$ cat config.mk
export PLATFORM = asap7
export DESIGN_NAME = grid_renderer
export DESIGN_NICKNAME = d
export VERILOG_FILES = /design/src/rtl/grid_pkg.sv /design/src/rtl/grid_locate.sv /design/src/rtl/grid_renderer.sv
export SDC_FILE = /design/constraint.sdc
export NUM_CORES = 1
export LEC_CHECK = 0
export BUFFER_PORTS_ARGS = -buffer_cell BUFx2_ASAP7_75t_R
export CAP_MARGIN = 5
export CORE_UTILIZATION = 45
export CORNER = BC
export DETAILED_ROUTE_END_ITERATION = 10
export PLACE_DENSITY = 0.76
export SYNTH_ARGS = -nofsm -noshare
export SYNTH_HDL_FRONTEND = slang
export SYNTH_SLANG_ARGS = --single-unit
$ cat constraint.sdc
# times in ps, capacitances in fF
create_clock -name clk -period 220 [get_ports clk]
set_input_delay 44 -clock clk [delete_from_list [all_inputs] [get_ports clk]]
set_output_delay 44 -clock clk [all_outputs]
set_load 1 [all_outputs]
$ cat src/rtl/grid_pkg.sv
// Shared colours, stage-1 payload and boundary helper for the grid renderer.
package grid_pkg;

  localparam int unsigned COLOR_W = 24;

  typedef logic [COLOR_W-1:0] rgb_t;

  localparam rgb_t COL_GOLD     = 24'hF9C700;
  localparam rgb_t COL_PURP     = 24'h6600CC;
  localparam rgb_t COL_EMPTY    = 24'hFFFFFF;
  localparam rgb_t COL_LINE     = 24'h000000;
  localparam rgb_t COL_CURSOR   = 24'h00FF00;
  localparam rgb_t COL_CONFLICT = 24'hFF0000;
  localparam rgb_t COL_BLACK    = 24'h000000;

  // Per-pixel attributes captured in stage 1 and consumed by the colour stage.
  typedef struct packed {
    logic in_view;
    logic in_grid;
    logic on_line;
    logic cur_hit;
    logic purp;
    logic gold;
    logic win;
  } pix_t;

  // Start coordinate of cell k along an axis of res pixels split into n cells.
  function automatic int unsigned grid_bound(int unsigned k, int unsigned res, int unsigned n);
    return k * (res / n);
  endfunction

endpackage

$ cat src/rtl/grid_locate.sv
// Combinational pixel locator: maps x/y to cell column/row and edge flags
// using constant boundary comparisons only (no dividers).
module grid_locate
  import grid_pkg::*;
#(
  parameter int unsigned H_RES  = 640,
  parameter int unsigned V_RES  = 480,
  parameter int unsigned COLS   = 3,
  parameter int unsigned ROWS   = 3,
  parameter int unsigned LINE_W = 4
) (
  input  logic [9:0] x,
  input  logic [8:0] y,
  output logic [2:0] col_c,
  output logic [2:0] row_c,
  output logic       on_line_c,
  output logic       on_cur_edge_c,
  output logic       in_view_c,
  output logic       in_grid_c
);

  localparam int unsigned CW   = H_RES / COLS;
  localparam int unsigned CH   = V_RES / ROWS;
  localparam int unsigned HALF = LINE_W / 2;

  logic x_line, x_edge, y_line, y_edge;

  // Horizontal axis: column, interior grid lines, own-cell left/right edges.
  always_comb begin
    col_c  = '0;
    x_line = 1'b0;
    x_edge = 1'b0;
    for (int unsigned k = 1; k < COLS; k++) begin
      if (x >= 10'(grid_bound(k, H_RES, COLS))) col_c = 3'(k);
      if (({1'b0, x} + 11'(HALF) >= {1'b0, 10'(grid_bound(k, H_RES, COLS))}) &&
          ({1'b0, x} <  {1'b0, 10'(grid_bound(k, H_RES, COLS))} + 11'(LINE_W - HALF)))
        x_line = 1'b1;
    end
    for (int unsigned k = 0; k < COLS; k++) begin
      if ((x >= 10'(grid_bound(k, H_RES, COLS))) && (x < 10'(grid_bound(k + 1, H_RES, COLS)))) begin
        if (({1'b0, x} <  {1'b0, 10'(grid_bound(k, H_RES, COLS))} + 11'(LINE_W)) ||
            ({1'b0, x} + 11'(LINE_W) >= {1'b0, 10'(grid_bound(k + 1, H_RES, COLS))}))
          x_edge = 1'b1;
      end
    end
  end

  // Vertical axis: row, interior grid lines, own-cell top/bottom edges.
  always_comb begin
    row_c  = '0;
    y_line = 1'b0;
    y_edge = 1'b0;
    for (int unsigned k = 1; k < ROWS; k++) begin
      if (y >= 9'(grid_bound(k, V_RES, ROWS))) row_c = 3'(k);
      if (({1'b0, y} + 10'(HALF) >= {1'b0, 9'(grid_bound(k, V_RES, ROWS))}) &&
          ({1'b0, y} <  {1'b0, 9'(grid_bound(k, V_RES, ROWS))} + 10'(LINE_W - HALF)))
        y_line = 1'b1;
    end
    for (int unsigned k = 0; k < ROWS; k++) begin
      if ((y >= 9'(grid_bound(k, V_RES, ROWS))) && (y < 9'(grid_bound(k + 1, V_RES, ROWS)))) begin
        if (({1'b0, y} <  {1'b0, 9'(grid_bound(k, V_RES, ROWS))} + 10'(LINE_W)) ||
            ({1'b0, y} + 10'(LINE_W) >= {1'b0, 9'(grid_bound(k + 1, V_RES, ROWS))}))
          y_edge = 1'b1;
      end
    end
  end

  // Visibility and remainder-strip flags plus combined line/edge flags.
  always_comb begin
    in_view_c     = (x < 10'(H_RES)) && (y < 9'(V_RES));
    in_grid_c     = (x < 10'(COLS * CW)) && (y < 9'(ROWS * CH));
    on_line_c     = x_line | y_line;
    on_cur_edge_c = x_edge | y_edge;
  end

endmodule

$ cat src/rtl/grid_renderer.sv
// Two-stage pixel colour pipeline for a ROWS x COLS tic-tac-toe board with
// grid lines, cursor outline and blinking winning cells.
module grid_renderer
  import grid_pkg::*;
#(
  parameter int unsigned H_RES        = 640,
  parameter int unsigned V_RES        = 480,
  parameter int unsigned COLS         = 3,
  parameter int unsigned ROWS         = 3,
  parameter int unsigned LINE_W       = 4,
  parameter int unsigned BLINK_FRAMES = 30
) (
  input  logic                 clk,
  input  logic                 reset,
  input  logic [9:0]           x,
  input  logic [8:0]           y,
  input  logic [ROWS*COLS-1:0] purp,
  input  logic [ROWS*COLS-1:0] gold,
  input  logic [ROWS*COLS-1:0] win,
  input  logic [5:0]           cursor,
  input  logic                 cursor_en,
  output logic [7:0]           r,
  output logic [7:0]           g,
  output logic [7:0]           b
);

  localparam int unsigned N  = ROWS * COLS;
  localparam int unsigned BW = $clog2(BLINK_FRAMES + 1);

  logic [2:0] col_c, row_c;
  logic       on_line_c, on_cur_edge_c, in_view_c, in_grid_c;
  logic [5:0] idx_c;
  logic       frame_c;
  pix_t       s1_c;
  pix_t       s1;
  logic       s1_zero;
  logic [BW-1:0] blink_cnt;
  logic       blink_phase;
  rgb_t       colour_c;

  grid_locate #(
    .H_RES (H_RES),
    .V_RES (V_RES),
    .COLS  (COLS),
    .ROWS  (ROWS),
    .LINE_W(LINE_W)
  ) u_locate (
    .x            (x),
    .y            (y),
    .col_c        (col_c),
    .row_c        (row_c),
    .on_line_c    (on_line_c),
    .on_cur_edge_c(on_cur_edge_c),
    .in_view_c    (in_view_c),
    .in_grid_c    (in_grid_c)
  );

  // Stage-1 payload: select this pixel's cell state alongside its geometry.
  always_comb begin
    idx_c        = 6'(32'(row_c) * COLS + 32'(col_c));
    frame_c      = (x == 10'd0) && (y == 9'd0);
    s1_c         = '0;
    s1_c.in_view = in_view_c;
    s1_c.in_grid = in_grid_c;
    s1_c.on_line = on_line_c;
    s1_c.cur_hit = cursor_en && (cursor == idx_c) && on_cur_edge_c;
    for (int unsigned i = 0; i < N; i++) begin
      if (idx_c == 6'(i)) begin
        s1_c.purp = purp[i];
        s1_c.gold = gold[i];
        s1_c.win  = win[i];
      end
    end
  end

  // Stage-1 register and 0,0 dwell tracker.
  always_ff @(posedge clk) begin
    if (reset) begin
      s1      <= '0;
      s1_zero <= 1'b0;
    end else begin
      s1      <= s1_c;
      s1_zero <= frame_c;
    end
  end

  // Blink counter: advances only on the first cycle of each 0,0 dwell.
  always_ff @(posedge clk) begin
    if (reset) begin
      blink_cnt   <= '0;
      blink_phase <= 1'b0;
    end else if (frame_c && !s1_zero) begin
      if (blink_cnt == BW'(BLINK_FRAMES - 1)) begin
        blink_cnt   <= '0;
        blink_phase <= ~blink_phase;
      end else begin
        blink_cnt <= blink_cnt + BW'(1);
      end
    end
  end

  // Colour priority resolution for the stage-1 pixel.
  always_comb begin
    colour_c = COL_EMPTY;
    if (!s1.in_view || !s1.in_grid)     colour_c = COL_BLACK;
    else if (s1.on_line)                colour_c = COL_LINE;
    else if (s1.cur_hit)                colour_c = COL_CURSOR;
    else if (s1.purp && s1.gold)        colour_c = COL_CONFLICT;
    else if (s1.win && blink_phase)     colour_c = COL_EMPTY;
    else if (s1.gold)                   colour_c = COL_GOLD;
    else if (s1.purp)                   colour_c = COL_PURP;
  end

  // Stage-2 output register.
  always_ff @(posedge clk) begin
    if (reset) begin
      r <= '0;
      g <= '0;
      b <= '0;
    end else begin
      r <= colour_c[23:16];
      g <= colour_c[15:8];
      b <= colour_c[7:0];
    end
  end

endmodule

Word-level counts from Yosys, hierarchy flattened
Cells that the tools add are included.
{"block": "totals", "reg_bits": 38, "input_bits": 55, "elab_cells": 132, "output_inout_bits": 24}
{"block": "classes", "n_reduce_logical": 33, "magnitude_cmp": 31, "multipliers": 1, "add_sub_neg": 6, "eq_ne": 10, "muxes": 35, "bitwise": 3}
{"cell": "$mux 24", "n": 4}
{"cell": "$ge 10x9->1 const B", "n": 4}
{"cell": "$lt 9x9->1 const B", "n": 4}
{"cell": "$ge 10x8->1 const B", "n": 3}
{"cell": "$lt 10x8->1 const B", "n": 3}
{"cell": "$lt 10x9->1 const B", "n": 3}
{"cell": "$mux 3", "n": 10}
{"cell": "$lt 9x8->1 const B", "n": 3}
{"cell": "$eq 6x3->1 const B", "n": 4}
{"cell": "$ge 11x8->1 const B", "n": 2}
{"cell": "$ge 11x9->1 const B", "n": 2}
{"cell": "$lt 10x10->1 const B", "n": 2}
{"cell": "$mux 1", "n": 18}
{"cell": "$logic_and 1x1->1", "n": 16}
{"cell": "$mux 16", "n": 1}
{"cell": "$eq 6x2->1 const B", "n": 2}
{"cell": "$add 10x2->11 const B", "n": 1}
{"cell": "$add 10x3->11 const B", "n": 1}
{"cell": "$ge 11x10->1 const B", "n": 1}
{"cell": "$add 9x2->10 const B", "n": 1}
{"cell": "$add 9x3->10 const B", "n": 1}
{"cell": "$logic_not 10->1", "n": 1}
{"cell": "$lt 10x3->1 const B", "n": 1}
{"cell": "$ge 9x8->1 const B", "n": 1}
{"cell": "other kinds (21)", "n": 30}

Logic depth before layout (Yosys ltp)
Gate-level depths: netlist of the first run.
{"block": "logic_depth", "ltp_word": 15, "depth_mapped": 8, "ltp_nobuf": 6}

Hierarchy
Synthesis of the first run repeated with hierarchy kept, for this count alone.
{"block": "unflattened", "cells_unflattened": 267, "area_unflattened_um2": 29.495}
{"mod": "grid_renderer", "cells_per_inst": 176, "area_each_um2": 20.879, "instances": 1}
{"mod": "grid_locate", "cells_per_inst": 91, "area_each_um2": 8.617, "instances": 1}

Least setup slack after synthesis of the first run
Ideal clock, no wire load.
{"block": "synth_timing", "kind": "input port to flip-flop", "start": "input x[4]", "end": "register s1[3] in the netlist's numbering", "slack_ps": -17.5, "path_stages": 7, "required_time_ps": 204.6, "t_arrival_ps": 222.1, "path_buffers": 1, "setup_ps": 15.4, "cell_sequence": "BUFx3 OR2x2 OR5x1 AO21x1 XOR2x2 AND5x1 AND5x2"}
{"block": "synth_between", "elab_chain_len": 11, "word_cells_on_any_way": 30, "cone_classes": "add/sub (2); order compare (11); eq/ne (1); mux (8); bitwise (1); reduce/logical (7)"}
{"item": "start, declared", "line_no": "grid_renderer.sv:15", "source": "input logic [9:0] x,"}
{"item": "$add 10x3->11", "line_no": "grid_locate.sv:42", "source": "({1'b0, x} + 11'(LINE_W) >= {1'b0, 10'(grid_bound(k + 1, H_RES, COLS))}))"}
{"item": "$ge 11x8->1", "line_no": "grid_locate.sv:42"}
{"item": "$logic_or 1x1->1", "line_no": "grid_locate.sv:41", "source": "if (({1'b0, x} < {1'b0, 10'(grid_bound(k, H_RES, COLS))} + 11'(LINE_W)) ||"}
{"item": "$mux 1", "line_no": "grid_locate.sv:41"}
{"item": "$mux 1", "line_no": "grid_locate.sv:40", "source": "if ((x >= 10'(grid_bound(k, H_RES, COLS))) && (x < 10'(grid_bound(k + 1, H_RES, COLS)))) begin"}
{"item": "$mux 1", "line_no": "grid_locate.sv:41"}
{"item": "$mux 1", "line_no": "grid_locate.sv:40"}
{"item": "$mux 1", "line_no": "grid_locate.sv:41"}
{"item": "$mux 1", "line_no": "grid_locate.sv:40"}
{"item": "$or 1x1->1", "line_no": "grid_locate.sv:73", "source": "on_cur_edge_c = x_edge | y_edge;"}
{"item": "$logic_and 1x1->1 *", "line_no": "grid_renderer.sv:66", "source": "s1_c.cur_hit = cursor_en && (cursor == idx_c) && on_cur_edge_c;"}
{"item": "end signal, assigned", "line_no": "grid_renderer.sv:79", "source": "s1 <= '0;"}
{"item": "end signal, assigned", "line_no": "grid_renderer.sv:82", "source": "s1 <= s1_c;"}
{"item": "end, declared", "line_no": "grid_renderer.sv:35", "source": "pix_t s1;"}
Mark *: on every way between the ends. The rest lies on a longest branch, timed or not.
A chain may end at the register's enable or synchronous reset.

Final worst setup path of the first run
Same ends and word-level chain as after synthesis.

==> results of run 1 <==
## layer usage
metal  global-route usage (%)  vias up
M1                          -     1077
M2                      14.15     1314
M3                      17.17      153
M4                      1.987       51
M5                      3.550        0
M6                          0        0
M7                          0        -
## cell families after synthesis
kind of cell           count (synthesis)
flip-flops                            21
AND/OR/NAND/NOR                      106
XOR/XNOR                               6
AO/OA/AOI/OAI                         69
buffers and inverters                 61
## cell type report
cell class / count / share of cell area, %
Inverter: 29 / 3.432
Tap cell: 58 / 4.576
Sequential cell: 21 / 16.57
Timing Repair Buffer: 107 / 22.25
Multi-Input combinational cell: 181 / 52.39
Clock buffer: 4 / 0.7890
## critical path: stages
cell	delay [ps]
BUFx2	16
OR2x2	19
OR5x1	33
AO21x1	22
XOR2x2	25
AND5x1	29
AND5x2	24
## how the worst max path moves through the flow
| stage | endpoint | startpoint | depth (start not counted) | slack (ps) |
|---|---|---|---|---|
| 3_5_place_dp | s1[3] | x[4] | 7 | -7 |
| 6_report | s1[3] | x[4] | 7 | 34 |
| 4_1_cts | s1[3] | x[4] | 7 | 35 |
| 5_1_grt | s1[3] | x[4] | 7 | 32 |
| 2_1_floorplan | blink_phase | x[6] | 7 | 0.6 |
| 3_3_place_gp | s1[3] | x[4] | 7 | -4 |
## metrics by stage
step / hold WS (ps) / instance area (sq um)
finish: 16.63 / 36.96
global route: 16.07 / 36.96
CTS: 16.77 / 36.96
detailed placement: 43.44 / 36.67
global placement: 42.84 / 36.67
floorplan: 39.26 / 29.52
## registers in the layout (all words and copies together) (netlist names)
name and cells:
r 3, b 2, blink_phase 1, s1 7, s1_zero 1, blink_cnt 5, g 2
## power by group through the flow
stage	sequential [mW]	clock [mW]	combinational (mW)
2_1_floorplan	0.157	0	0.104
4_1_cts	0.152	0.0681	0.144
5_1_grt	0.152	0.0725	0.150
3_3_place_gp	0.158	0	0.143
3_5_place_dp	0.158	0	0.144
6_report	0.152	0.0676	0.144
## synthesized netlist by cell type
cell type	n	share of area [%]
OA211x2	6	2.4
NOR2x1	15	4.5
BUFx3	6	1.8
AO21x1	14	4.2
BUFx6f	2	0.99
OR2x2	9	2.7
AND2x4	3	1.5
OA33x2	1	0.50
XNOR2x2	3	1.6
OR5x1	3	1.2
OR4x1	6	2.1
OA31x2	1	0.75
AND3x1	18	5.4
AOI21x1	4	1.6
NAND2x1	11	3.3
OR4x2	1	0.40
AND4x1	14	4.9
AO221x1	5	2.5
INVx1	29	4.3
AND2x2	15	4.5
DFFHQNx1	21	21
AND5x1	2	0.80
NOR3x2	1	0.99
XNOR2x1	2	1.2
AO211x2	2	1.6
NAND2x2	1	0.50
XOR2x2	1	0.55
OR3x1	6	1.8
AOI211x1	1	0.60
AO22x1	5	2.2
AND5x2	1	0.99
OAI21x1	3	1.2
BUFx2	24	6.0
AO32x1	7	2.8
OA21x2	20	7.0
## cells in the final DEF (no fill, tap or decap)
master,netlist,routed
AO22x1,5,5
INVx1,29,29
OA31x2,1,1
NAND2x1,11,11
XNOR2x2,3,3
NAND2x2,1,1
AND4x1,14,14
DFFHQNx1,21,21
AND3x1,18,18
XOR2x2,1,1
BUFx2,24,82
AND5x1,2,2
OR4x2,1,1
AND2x4,3,3
NOR2x1,15,15
OA21x2,20,20
OR4x1,6,6
AND5x2,1,1
OR3x1,6,6
NOR3x2,1,1
AOI21x1,4,4
OAI21x1,3,3
AO221x1,5,5
OA211x2,6,6
XNOR2x1,2,2
BUFx3,6,29
OR2x2,9,9
AOI211x1,1,1
AO21x1,14,14
AND2x2,15,15
AO32x1,7,7
OR5x1,3,3
AO211x2,2,2
OA33x2,1,1
==> out/metrics.yaml, run 1 <==
yosysWarningCount: 1
yosysSeqAreaShare_pct: 20.89
via_per_inst: 6.488
hold_violations: 0
cp_max_fo: 6
r2r_cells: 7
grt_pass1_wl_um: 1024
post_cts_resized: 0
seq_power_share_pct: 41.8
p_comb_share_pct: 39.6
clkSlewWorstSetupHoldPaths_ps: 26
ys_types: 35
drc: 0
hp-start: "reset"
top_layer: "M5"
die_w_um: 10.07
r2r_end: "blink_cnt[3]"
clk_latency_ps: 35
drt-pass1-iter-count: 4
dieArea_sq_um: 101.4
cts_buffers: 3
slew_headroom_pct: 86.54
maxSlewViolCount: 0
worstHoldEndpoint: "s1[6]"
ant_nets: 0
clockPowerShare_pct: 18.6
cts-root-buf: "BUFx2"
place_congestion: 0.5359
reg2reg_slack_ps: 69
endpoint_kind: "flop"
p_switching_mw: 0.1107
leakagePower_nw: 23.58
n_antenna_cell: 0
htreeDepth: 1
routed_wl_um: 625
maxCapViolations: 0
fin_skew_ps: 2.634
cts.sink_count: 21
p_sw_share_pct: 30.44
synth_nets: 318
fin_crit_sh_pct: 84.33
finish.utilization_pct: 59.06
vias: 2595
drt_iter0_drc: 77
pre_cts_ws_ps: -6.996
grt_pass1_vias: 2549
synthXorXnorAreaFrac_pct: 3.381
synth_comb_area_leader: "simple AND/OR/NAND/NOR gates"
cts_tree: "done"
stdcell_count: 400
setup_viol: 0
fin_ws_ps: 34.47
tightest_slew_ps: 43.08
min_path_type: "in -> reg"
route.m4.wl_um: 60
wl_m3_um: 315
cts_max_path_buffers: 2
start_util_pct: 46.85
crit_type: "in -> reg"
wl_per_cell_um: 1.563
fp.dieH_um: 10.07
r2r_start: "blink_cnt[0]"
syn-instance-count: 263
globalRouteOverflowTotal: 0
fp-row-count: 29
multiInputGateArea_sq_um: 19.36
netlist_area_sq_um: 29.32
drive_above_1_share_pct: 51.46
cts_setup_buffers: 0
status: "complete, no violations"
min_path_cells: 2
max_freq_ghz: 5.390
grt_max_degree: 16
rsz0062_at_grt: "false"
internal_power_mw: 0.2529
cp-start-kind: "input pin"
fin_crit_ps: 185.5
seq_area_sq_um: 6.124
finalSetupTns_ps: 0
ir_worst_vdd_mv: 1.926
ioPinCount: 79
holdBufCountCts: 0
synth_seq_cells: 21
place_inst: 396
fill_cells: 359
worstPathRequired_ps: 247
p_total_mw: 0.3636
synth_fa_ha_area_share_pct: 0
synthSimpleGateAreaFrac_pct: 35.41
syn2layout_area_growth_pct: 26.06
dp_hpwl_um: 545.5
grt_usage_pct: 7.645
syn_area_per_cell_sq_um: 0.1115
wl_m2_um: 200
synth-compound-area-share_pct: 27.25
pwr_density_cell_mw_per_mm2: 9838
portBuffers: 78
crit_arrival_ps: 212
nets: 398
core-area_sq_um: 62.58
Power figures use the tool's default switching activity.
==> run 2, diff against run 1 <==
clock period = 163 ps   (was 220 ps; I/O delays follow)
==> run 2 against run 1 <==
  * The flow now finishes with violations (negative setup slack)
  * Final cell count up 4.3%
  * Critical path depth unchanged
  * Sequential power up 35%
  * Sequential cell count unchanged
  * Wire length up 6.2%
  * Sequential share of layout area down 1.1 points
  * Non-clock buffer count up 17
  * Global-route usage up 0.39 points
  * First-iteration DRC count down 62%
  * Register-to-register slack worse by 54 ps
  * Utilization up 4.1 points
  * Largest cell class unchanged
==> out/metrics.yaml, run 2 (synthesis results as in run 1) <==
maxCapViolations: 0
cp_num_buf_inv: 1
grt_max_degree: 16
ioPinCount: 79
slowest_delay_ps: 33
die_w_um: 10.07
worstPathRequired_ps: 190
fin_crit_ps: 165.2
cts_buffers: 3
wl_m2_um: 211
grt_pass1_vias: 2658
wl_m3_um: 337
globalRouteOverflowTotal: 0
drc: 0
dp_hpwl_um: 573.5
top_layer: "M5"
routed_wl_um: 664
p_sw_share_pct: 28.73
rsz0062_at_grt: "true"
grt_pass1_wl_um: 1076
cp_top_family: "simple AND/OR/NAND/NOR gates"
htreeDepth: 1
cts_max_path_buffers: 2
final_common_cell: "BUFx2"
final_cell_mix: "73 x BUFx2, 46 x BUFx3, 29 x INVx1, 21 x DFFHQNx1, 20 x OA21x2"
route.m4.wl_um: 69
n_antenna_cell: 0
clk_latency_ps: 37
crit_type: "in -> reg"
seq_area_sq_um: 6.124
min_path_type: "in -> reg"
p_switching_mw: 0.1579
ir_worst_vdd_mv: 3.801
cp_max_fo: 7
wl_per_cell_um: 1.592
p_comb_share_pct: 39.1
drt_iter0_drc: 29
top_regs: "s1 (7), blink_cnt (5), r (3)"
finalSetupTns_ps: -2.178
place_congestion: 0.5233
crit_arrival_ps: 192
fin_crit_sh_pct: 101.3
clockPowerShare_pct: 23.6
core-area_sq_um: 62.58
status: "finished, violations left"
slew_headroom_pct: 85.53
fp-row-count: 29
fin_ws_ps: -2.178
cts.sink_count: 21
vias: 2693
top_register: "s1"
drt-pass1-iter-count: 4
syn2layout_area_growth_pct: 34.71
maxSlewViolCount: 0
drive_above_1_share_pct: 54.60
portBuffers: 78
holdBufCountCts: 0
cts_tree: "done"
cts-root-buf: "BUFx2"
start_util_pct: 46.85
pwr_density_cell_mw_per_mm2: 13910
slowest_stage: "OR5x1"
largest_reg_flops: 7
hold_violations: 0
setup_viol: 1
fill_cells: 354
multiInputGateArea_sq_um: 19.64
crit_chain: "BUFx12f -> OR2x2 -> OR5x1 -> AO21x1 -> XOR2x2 -> AND5x1 -> AND5x2"
fp.dieH_um: 10.07
cp-start-kind: "input pin"
nets: 415
p_total_mw: 0.5496
seq_power_share_pct: 37.3
clkSlewWorstSetupHoldPaths_ps: 30
violations: "negative setup slack"
tightest_slew_ps: 46.32
leakagePower_nw: 26.26
via_per_inst: 6.458
endpoint_kind: "flop"
max_freq_ghz: 6.054
fin_skew_ps: 4.323
ant_nets: 0
dieArea_sq_um: 101.4
grt_usage_pct: 8.031
reg2reg_slack_ps: 15
internal_power_mw: 0.3917
run 2: cell count changes in the layout (fill, tap and decap cells not counted), sizes merged:
cell / change
BUF: +17
run 2: final timing paths:
| path | to | from | cells past startpoint |
|---|---|---|---|
| setup reg to reg | blink_cnt[4] | blink_cnt[0] | 7 |
| hold reg to reg | r[4] | s1[3] | 1 |
| hold / removal | s1[6] | reset | 2 |
| setup / recovery | s1[3] | x[4] | 7 |
run 2: through the flow:
step / instance area (sq um) / setup WS (ps) / util, % / hold slack, ps / instances
final: 39.50 / -2.178 / 63.12 / 3.093 / 417
after CTS: 39.22 / -4.445 / 62.67 / 4.272 / 415
after detailed placement: 38.07 / -54.75 / 60.83 / 42.08 / 410
after global routing: 39.50 / -4.264 / 63.12 / 3.127 / 417
after global placement: 38.07 / -53.96 / 60.83 / 41.97 / 410
after floorplan: 30.36 / -42.16 / - / 27.86 / 263
run 2: cell type report:
class	count	area share (%)
multi-input cells	181	49.72
repair buffers	124	26.14
flip-flops and latches	21	15.50
well taps	58	4.282
inverters	29	3.212
clock buffers	4	1.144
run 2: repair_timing:
| item | 4_1_cts | 5_1_grt |
|---|---|---|
| pin swaps | 7 | 11 |
| gates cloned | 0 | 0 |
| endpoints found under the setup margin | 7 | 3 |
| setup buffers | 1 | 2 |
| gates resized for setup | 19 | 4 |
run 2: worst reg2reg max path, stage delays in order (launching register included):
cell and delay (ps):
DFFHQNx1 43, INVx1 11, NAND2x1 16, NOR3x2 18, AND2x4 19, BUFx3 12
AOI21x1 8, OA21x2 17
run 2: layer usage:
layer,global-route usage [%],up-vias
M3,18.01,165
M2,15.06,1373
M6,0,0
M1,-,1111
M7,0,-
M4,2.230,44
M5,3.381,0
run 2: power by group through the flow:
stage,clock (mW),combinational (mW),sequential (mW)
final,0.129,0.215,0.205
after global routing,0.135,0.223,0.206
after global placement,0,0.205,0.213
after detailed placement,0,0.206,0.213
after floorplan,0,0.147,0.213
after CTS,0.128,0.213,0.205
==> run 3, diff against run 2 <==
CORE_MARGIN = 0.75   (was not set)
CORE_UTILIZATION = 47   (was 45)
HOLD_SLACK_MARGIN = 6.0   (was not set)
PLACE_DENSITY = 0.79   (was 0.76)
==> run 3 against run 2 <==
  * The flow still finishes with violations (negative setup slack)
  * Clock-buffer cell count is the same
  * Wire length shrank 4.5%
  * Via count grew 0.78%
  * Critical path type unchanged
  * Combinational power is essentially flat
  * Sequential cell count is the same
  * Worst setup slack gained 0.17 ps
  * Maximum frequency grew 0.11%
  * Utilization grew 1.1 points
==> out/metrics.yaml, run 3 (synthesis results as in run 1) <==
top_register: "s1"
status: "finished, violations left"
dp_hpwl_um: 527.6
worstPathRequired_ps: 190
clk_latency_ps: 35
use_m2_pct: 17.57
cp-start-kind: "input pin"
final_common_cell: "BUFx2"
min_path_cells: 3
fin_ws_ps: -2.005
cts_buffers: 3
top_regs: "s1 (7), blink_cnt (5), r (3)"
fp.dieH_um: 9.398
cp_num_buf_inv: 1
cts-root-buf: "BUFx2"
worstHoldEndpoint: "s1[6]"
dieArea_sq_um: 88.32
grt_usage_pct: 8.731
slew_headroom_pct: 85.40
clkSlewWorstSetupHoldPaths_ps: 26
nets: 410
rsz0062_at_grt: "true"
grt_pass1_vias: 2587
min_path_type: "in -> reg"
fin_crit_ps: 165.0
reg2reg_slack_ps: 9
hold_violations: 0
maxSlewViolCount: 0
r2r_start: "blink_cnt[0]"
cts.sink_count: 21
fin_skew_ps: 2.644
cts_max_path_buffers: 2
drive_above_1_share_pct: 54.24
ant_nets: 0
ir_worst_vdd_mv: 3.178
r2r_cells: 7
setup_viol: 2
largest_reg_flops: 7
grt_pass1_wl_um: 1033
slowest_delay_ps: 33
place_congestion: 0.5594
cp_max_fo: 6
die_w_um: 9.398
place_inst: 404
m4_usage_pct: 2.192
drc: 0
grt_max_degree: 16
fin_crit_sh_pct: 101.2
violations: "negative setup slack"
n_antenna_cell: 0
drt-pass1-iter-count: 4
grt_most_used_layer: "M3"
vias: 2714
worst_hold_slack_ps: 16.17
start_util_pct: 47.50
tightest_slew_ps: 46.71
cp_top_family: "simple AND/OR/NAND/NOR gates"
r2r_end: "blink_cnt[3]"
endpoint_kind: "flop"
leakagePower_nw: 26.38
ioPinCount: 79
cts_tree: "done"
final_cell_mix: "73 x BUFx2, 41 x BUFx3, 29 x INVx1, 21 x DFFHQNx1, 20 x OA21x2"
maxCapViolations: 0
core-area_sq_um: 61.73
pwr_density_cell_mw_per_mm2: 13830
htreeDepth: 1
wl_per_cell_um: 1.539
drt_iter0_drc: 67
crit_arrival_ps: 192
slowest_stage: "OR5x1"
crit_type: "in -> reg"
use_m3_pct: 19.46
max_freq_ghz: 6.060
stdcell_count: 412
via_per_inst: 6.587
portBuffers: 78
routed_wl_um: 634
hp-start: "reset"
syn2layout_area_growth_pct: 35.21
crit_chain: "BUFx12f -> OR2x2 -> OR5x1 -> AO21x1 -> XOR2x2 -> AND5x2 -> AND5x2"
globalRouteOverflowTotal: 0
crit_top_cell: "AND5x2"
fp-row-count: 29
==> run 3: worst min-delay path, cell delays in order <==
cell	delay [ps]
BUFx2	10
BUFx2	14
AOI211x1	7
==> run 3: timing repair <==
action | 4_1_cts | 5_1_grt
setup buffers | 0 | 3
resized for setup | 26 | 4
hold endpoints to repair | 1 | 0
endpoints found under the setup margin | 7 | 3
hold buffers | 1 | 0
pin swaps | 10 | 7
==> run 3: metal layers <==
metal	wire length, um	vias to the layer above
M3	328	160
M2	216	1399
M5	34	0
M4	55	54
M6	0	0
M7	0	-
M1	-	1101
==> run 3: how the worst max path moves through the flow <==
stage	from	end	slack (ps)	cells past startpoint
floorplan	x[4]	s1[3]	-42	7
global placement	x[5]	blink_phase	-51	7
detailed placement	x[5]	blink_phase	-53	7
CTS	x[9]	s1[3]	-6	7
global route	x[5]	blink_phase	-5	7
finish	x[4]	s1[3]	-2	7
==> run 3: metrics by stage <==
step,setup WS (ps),TNS (ps),power [mW],area (sq um),utilization (%)
floorplan,-42.16,-275.8,0.3600,30.36,-
global placement,-51.34,-438.6,0.4134,37.54,60.82
detailed placement,-53.45,-454.2,0.4150,37.54,60.82
CTS,-6.135,-6.574,0.5449,39.15,63.42
global route,-4.554,-9.563,0.5634,39.64,64.22
finish,-2.005,-3.155,0.5484,39.64,64.22
==> run 3: area by class of cell <==
cell class | instances | area (sq um)
timing repair buffer | 119 | 10.29
multi-input combinational | 181 | 19.81
inverter | 29 | 1.268
sequential | 21 | 6.124
fill | 347 | 22.09
tap | 58 | 1.691
clock buffer | 4 | 0.4520
==> run 3: power breakdown <==
| group | leakage, nW | total [mW] | switching, mW | internal (mW) |
|---|---|---|---|---|
| clock | 0.359 | 0.126 | 0.0592 | 0.0665 |
| combinational | 22.6 | 0.217 | 0.0915 | 0.126 |
| sequential | 3.43 | 0.205 | 0.00420 | 0.201 |
| total | 26.4 | 0.548 | 0.155 | 0.393 |
